File: src/rtl/instr_mem_fetch.sv
// rtl/instr_mem_fetch.sv - clocked instruction memory with program-load phase, one-cycle fetch, stall hold and fault reporting
module instr_mem_fetch #(
   parameter int          DEPTH     = 128,
   parameter int          AW        = 32,
   parameter logic [31:0] HALT_WORD = 32'hFC000000
) (
   input  logic          clk,
   input  logic          rst_n,
   input  logic          prog_we,
   input  logic [AW-1:0] prog_addr,
   input  logic [31:0]   prog_data,
   input  logic          prog_done,
   input  logic          fetch_req,
   input  logic [AW-1:0] fetch_addr,
   input  logic          stall,
   output logic [31:0]   instru,
   output logic [5:0]    ctr,
   output logic [5:0]    funcode,
   output logic [AW-1:0] fetch_pc,
   output logic          valid,
   output logic          fault,
   output logic          running
);

   localparam int            IW    = $clog2(DEPTH);
   localparam logic [AW-3:0] LIMIT = (AW-2)'(DEPTH);

   typedef enum logic {
      ST_LOAD = 1'b0,
      ST_RUN  = 1'b1
   } state_t;

   state_t        state_q, state_d;
   logic [31:0]   instru_q, instru_d;
   logic [AW-1:0] fetch_pc_q, fetch_pc_d;
   logic          valid_q, valid_d;
   logic          fault_q, fault_d;

   // Words are stored XOR HALT_WORD so that all-zero power-up storage reads back as HALT_WORD.
   logic [31:0]   mem_q [DEPTH];

   logic          prog_legal;
   logic          fetch_legal;
   logic          mem_we;
   logic [IW-1:0] prog_idx;
   logic [IW-1:0] fetch_idx;
   logic [31:0]   rd_word;

   // Indices are compared in full width so high addresses never alias onto low words.
   function automatic logic addr_legal(input logic [AW-1:0] a);
      return (a[1:0] == 2'b00) && (a[AW-1:2] < LIMIT);
   endfunction

   always_comb begin
      prog_legal  = addr_legal(prog_addr);
      fetch_legal = addr_legal(fetch_addr);
      prog_idx    = prog_addr[IW+1:2];
      fetch_idx   = fetch_addr[IW+1:2];
      rd_word     = mem_q[fetch_idx] ^ HALT_WORD;
      mem_we      = rst_n && (state_q == ST_LOAD) && prog_we && prog_legal;
   end

   always_comb begin
      state_d    = state_q;
      instru_d   = instru_q;
      fetch_pc_d = fetch_pc_q;
      valid_d    = valid_q;
      fault_d    = fault_q;

      case (state_q)
         ST_LOAD: begin
            if (prog_done) begin
               state_d = ST_RUN;
            end
         end
         ST_RUN: begin
            if (!stall) begin
               if (fetch_req) begin
                  fetch_pc_d = fetch_addr;
                  if (fetch_legal) begin
                     instru_d = rd_word;
                     valid_d  = 1'b1;
                     fault_d  = 1'b0;
                  end else begin
                     instru_d = HALT_WORD;
                     valid_d  = 1'b0;
                     fault_d  = 1'b1;
                  end
               end else begin
                  instru_d = HALT_WORD;
                  valid_d  = 1'b0;
                  fault_d  = 1'b0;
               end
            end
         end
         default: begin
            state_d = ST_LOAD;
         end
      endcase
   end

   always_ff @(posedge clk) begin
      if (!rst_n) begin
         state_q    <= ST_LOAD;
         instru_q   <= HALT_WORD;
         fetch_pc_q <= '0;
         valid_q    <= 1'b0;
         fault_q    <= 1'b0;
      end else begin
         state_q    <= state_d;
         instru_q   <= instru_d;
         fetch_pc_q <= fetch_pc_d;
         valid_q    <= valid_d;
         fault_q    <= fault_d;
      end
   end

   // Program storage has no reset so a loaded program survives rst_n.
   always_ff @(posedge clk) begin
      if (mem_we) begin
         mem_q[prog_idx] <= prog_data ^ HALT_WORD;
      end
   end

   assign instru   = instru_q;
   assign ctr      = instru_q[31:26];
   assign funcode  = instru_q[5:0];
   assign fetch_pc = fetch_pc_q;
   assign valid    = valid_q;
   assign fault    = fault_q;
   assign running  = (state_q == ST_RUN);

endmodule

File: config.mk
export PLATFORM = ihp-sg13g2
export DESIGN_NAME = instr_mem_fetch
export DESIGN_NICKNAME = d
export VERILOG_FILES = /design/src/rtl/instr_mem_fetch.sv
export SDC_FILE = /design/constraint.sdc
export NUM_CORES = 2
export LEC_CHECK = 0
export BUFFER_PORTS_ARGS = -buffer_cell sg13g2_buf_2
export CAP_MARGIN = 20
export CORE_MARGIN = 20
export CORE_UTILIZATION = 40
export CTS_BUF_LIST = sg13g2_buf_8 sg13g2_buf_16
export DETAILED_ROUTE_END_ITERATION = 8
export PLACE_DENSITY = 0.65
export SLEW_MARGIN = 15
export SYNTH_ARGS = -nofsm -noshare
export SYNTH_HDL_FRONTEND = slang
export SYNTH_SLANG_ARGS = --single-unit
File: constraint.sdc
create_clock -name clk -period 4.63 [get_ports clk]
set_input_delay 0.2315 -clock clk [delete_from_list [all_inputs] [get_ports clk]]
set_output_delay 0.2315 -clock clk [all_outputs]
set_load 0.01 [all_outputs]
# After elaboration in Yosys (flattened, before gate mapping)
# Memories as Yosys holds them, arrays and structs flattened.
# Cells that the tools add are included.
[op_classes]
n_bitwise = 4
reduce_logical = 9
mux = 10
n_lt_le_gt_ge = 2
[ops]
columns = ["operator", "n"]
rows = [
  ["$mux W32", 2],
  ["$lt A30 B8 Y1 const B", 2],
  ["$not A6 Y6", 2],
  ["$mux W1", 8],
  ["$logic_and A1 B1 Y1", 5],
  ["$logic_not A2 Y1", 2],
  ["$reduce_and A3 Y1", 1],
  ["$not A1 Y1", 2],
  ["$reduce_and A2 Y1", 1],
]
[word_totals]
output_inout_bits = 79
input_bits = 102
mem_count = 1
ramBits = 4096
regBits = 67
wordCells = 31
[mem_list]
columns = ["name", "words", "word_bits", "rd", "rd_ports_with_merged_regs", "wr", "line_no", "rtl"]
rows = [
  ["mem_q", 128, 32, 1, 0, 1, "40", "logic [31:0] mem_q [DEPTH];"],
]

# Depth between registers and ports, before layout
[depth]
word_depth = 6
mapped_depth = 12
ltp_nobuf = 7

# Least setup slack after synthesis
# Ideal clock, no wire load.
[synth_timing]
path_type = "input to register"
start = "input port fetch_addr[4]"
end = "register instru_q[11] (netlist: instru[11])"
setup_slack_ns = 2.990
path_stages = 9
required_time_ns = 4.511
arrival_ns = 1.521
n_path_buf = 5
path_cell_list = "buf_4 buf_8 buf_8 buf_4 buf_4 mux4_1 mux4_1 mux4_1 a21o_1"
[synth_via]
elab_chain_len = 4
[synth_lines]
columns = ["element", "line_no", "rtl"]
rows = [
  ["start: declaration", "14", "input logic [AW-1:0] fetch_addr,"],
  ["$lt A30 B8 Y1", "51", "return (a[1:0] == 2'b00) && (a[AW-1:2] < LIMIT);"],
  ["$logic_and A1 B1 Y1", "51", ""],
  ["$mux W32 *", "80", "if (fetch_legal) begin"],
  ["$mux W32 *", "78", "if (fetch_req) begin"],
  ["end signal: assignment", "111", "instru_q <= instru_d;"],
  ["end: declaration", "34", "logic [31:0] instru_q, instru_d;"],
]
# Mark *: on every way between the ends. The rest lies on a longest branch, timed or not.
# A chain may end at the register's enable or synchronous reset.

# Final worst setup path
[layout_timing]
start = "input port fetch_addr[0]"
end = "register instru_q[11] (netlist: instru[11])"
[layout_via]
elab_chain_len = 4
[layout_lines]
columns = ["element", "line_no"]
rows = [
  ["$logic_not A2 Y1", "51"],
  ["$logic_and A1 B1 Y1", "51"],
  ["$mux W32", "80"],
  ["$mux W32", "78"],
]
# No other way between the ends.

==> flow_metrics.env <==
export IMPL_vdd_drop_max_mv=10.18
export IMPL_grt_pass1_vias=125600
export IMPL_worst_pin_slew_ns=1.247
export IMPL_rsz0062_at_grt="no"
export IMPL_synth_area_um2=356100
export IMPL_die_x_um=983.5
export IMPL_clk_pin_slew_ns=0.02
export IMPL_hold_class="in -> reg"
export IMPL_synthFlopType="dfrbpq_1"
export IMPL_gp_congestion=0.5050
export IMPL_antenna_found_initial=51
export IMPL_nets=18800
export IMPL_setup_tns_ns=0
export IMPL_port_buffer_count=180
export IMPL_cp_slowest_stage_delay_ns=0.73
export IMPL_num_rows=248
export IMPL_vias=119100
export IMPL_worstSkewPairLatency_ns=0.59
export IMPL_worstHoldStart="prog_data[28]"
export IMPL_n_tap_cell=0
export IMPL_yosys_warnings=1
export IMPL_slew_headroom=0.5026
export IMPL_wl_metal4_mm=30.35
export IMPL_fp_dieH_um=983.5
export IMPL_coreArea_um2=884200
export IMPL_crit_family="simple AND/OR/NAND/NOR gates"
export IMPL_io_pins=181
export IMPL_power_total_mw=86.27
export IMPL_gr_total_overflow=0
export IMPL_synth_seq_area_share=0.5727
export IMPL_grt_max_degree=17
export IMPL_powerDensity_nw_per_um2=207.5
export IMPL_timing_worst_setup_path_type="in -> reg"
export IMPL_clock_path_buffers=5
export IMPL_maxCapViolations=0
export IMPL_grt_pass1_wl_mm=1174
export IMPL_period_minus_slack_ns=3.710
export IMPL_period_share=0.8013
export IMPL_post_drt_wl_per_cell_um=45.62
export IMPL_max_freq_mhz=269.5
export IMPL_viasPerCell=6.352
export IMPL_cellLeakagePower_nw=32190
export IMPL_r2r_start="running"
export IMPL_metal3_length_mm=412.0
export IMPL_metal2_length_mm=408.7
export IMPL_hold_ws_ns=0.1445
export IMPL_startpoint="fetch_addr[0]"
export IMPL_finish_utilization=0.4701
export IMPL_skew_ns=0.03910
export IMPL_post_cts_resized=0
export IMPL_worstPathCellList="dlygate4sd3_1 > buf_2 > nor4_1 > nand4_1 > nor4_2 > and2_1 > buf_1 > nand3_1 > o21ai_1 > a21o_1"
export IMPL_drive_above_1_share=0.06467
export IMPL_cts_buffers_inserted=718
export IMPL_drv_fanout=10
export IMPL_start_util=0.4027
export IMPL_drt_iter0_markers=7167
export IMPL_slew_violations=0
export IMPL_ys_types=34
export IMPL_ys_ff_latch=4163
export IMPL_wl_mm=855.4
export IMPL_layout_common_cells="dfrbpq_1 (4163), tiehi (4163), mux2_1 (3498)"
export IMPL_htreeDepth=7
export IMPL_postSynthCellCount=13040
export IMPL_die_area_um2=967300
export IMPL_syn_to_final_growth_pct=16.73
export IMPL_syn_avg_cell_area_um2=27.31
export IMPL_status="complete, but fails checks"
export IMPL_layout_cells_non_filler=18750
export IMPL_dr_pass1_iters=5
export IMPL_crit_slowest_cell="nor4_2"
export IMPL_cp_max_fo=7
export IMPL_grt_total_usage=0.1103
export IMPL_remaining_drc_errors=0
export IMPL_setup_viol=0
export IMPL_hold_viol_final=0
export IMPL_critPathLaunchType="input pin"
export IMPL_worst_ep_required_time_ns=5.07
export IMPL_tritoncts="built"
export IMPL_cts_root_buf="buf_16"
export IMPL_clock_sinks=4163
export IMPL_cp_num_buf_inv=3
export IMPL_violations="fanout limit"
export IMPL_antenna_left=0
export IMPL_arrival_ns=4.15
export IMPL_dp_hpwl_mm=656.1
export IMPL_dp_cells=17900
export IMPL_endpoint_kind="flip-flop"
==> worst register-to-register path: stages (launching register included) <==
cell and delay, ns:
dfrbpq_1 0.22, nand3b_1 0.27, buf_1 0.20, nor4_2 0.61, and2_1 0.36, buf_1 0.52, nand3_1 0.55, o21ai_1 0.52
a21o_1 0.16
==> repair_timing <==
item / in CTS / in global routing
hold buffers: 87 / 0
setup buffers: 0 / 0
hold endpoints to repair: 225 / 0
==> power by group <==
part           switching, mW  internal (mW)
Clock                   11.5           22.9
Sequential           0.00323           48.7
Combinational           1.80           1.29
Total                   13.3           72.9
==> stage by stage <==
| stage | setup WS, ns | cell area [um2] |
|---|---|---|
| floorplan | 2.990 | 386300 |
| global placement | 0.7738 | 381000 |
| detailed placement | 0.8597 | 381000 |
| CTS | 1.072 | 415400 |
| global route | 0.7645 | 415500 |
| finish | 0.9200 | 415600 |
==> layer usage <==
layer / part of all wire / GRT usage
Metal3: 0.48 / 0.1947
Metal2: 0.48 / 0.2439
Metal5: 0.0050 / 0.001594
Metal4: 0.035 / 0.004658
==> flip-flops by register name (all words and copies together), names as in the netlist <==
signal    count
fault         1
fetch_pc     32
instru       32
mem_q      4096
running       1
valid         1
==> cell usage after synthesis (40+ instances only) <==
cell type / number / area [um2]
nor2_1: 110 / 798.3
dfrbpq_1: 4163 / 203900
or2_1: 40 / 362.9
nand2b_1: 115 / 1043
nand2_2: 96 / 1045
a221oi_1: 45 / 653.2
nand2_1: 909 / 6597
buf_4: 374 / 5429
a22oi_1: 124 / 1345
buf_2: 180 / 1633
mux2_1: 3498 / 63470
buf_8: 281 / 6628
mux4_1: 1112 / 42370
and2_1: 82 / 743.9
buf_1: 563 / 4086
a21oi_1: 113 / 1025
buf_16: 96 / 4355
nand3_1: 43 / 390.1
o21ai_1: 933 / 8464
==> cell families (layout without fill, tap and decap cells) <==
family / Yosys count / in the layout / synth area share
DFF: 4163 / 4163 / 0.5727
muxes: 4610 / 4610 / 0.2972
other: 1 / 4203 / 0.00002038
buffers and inverters: 1512 / 3024 / 0.06242
and+or+nand+nor: 1521 / 1521 / 0.03480
AOI/OAI and AO/OA: 1230 / 1230 / 0.03280
==> worst paths after layout <==
check,to,slack (ns),cells after the start
worst max-delay path,instru[11],0.92,10
worst min-delay path,mem_q[18][28],0.14,2
worst max register to register,instru[11],1.08,8
worst min register to register,mem_q[83][28],0.28,2
==> layout make-up <==
type                            instances  area [um2]
Fill cell                           47400      468500
Clock inverter                          1       7.258
Sequential cell                      4163      203900
Tie cell                             4163       30210
Timing Repair Buffer                 2277       18260
Multi-Input combinational cell       7361      129900
Antenna cell                           40       217.7
Inverter                               18       97.98
Clock buffer                          728       33000
(Power assumes the default switching activity.)
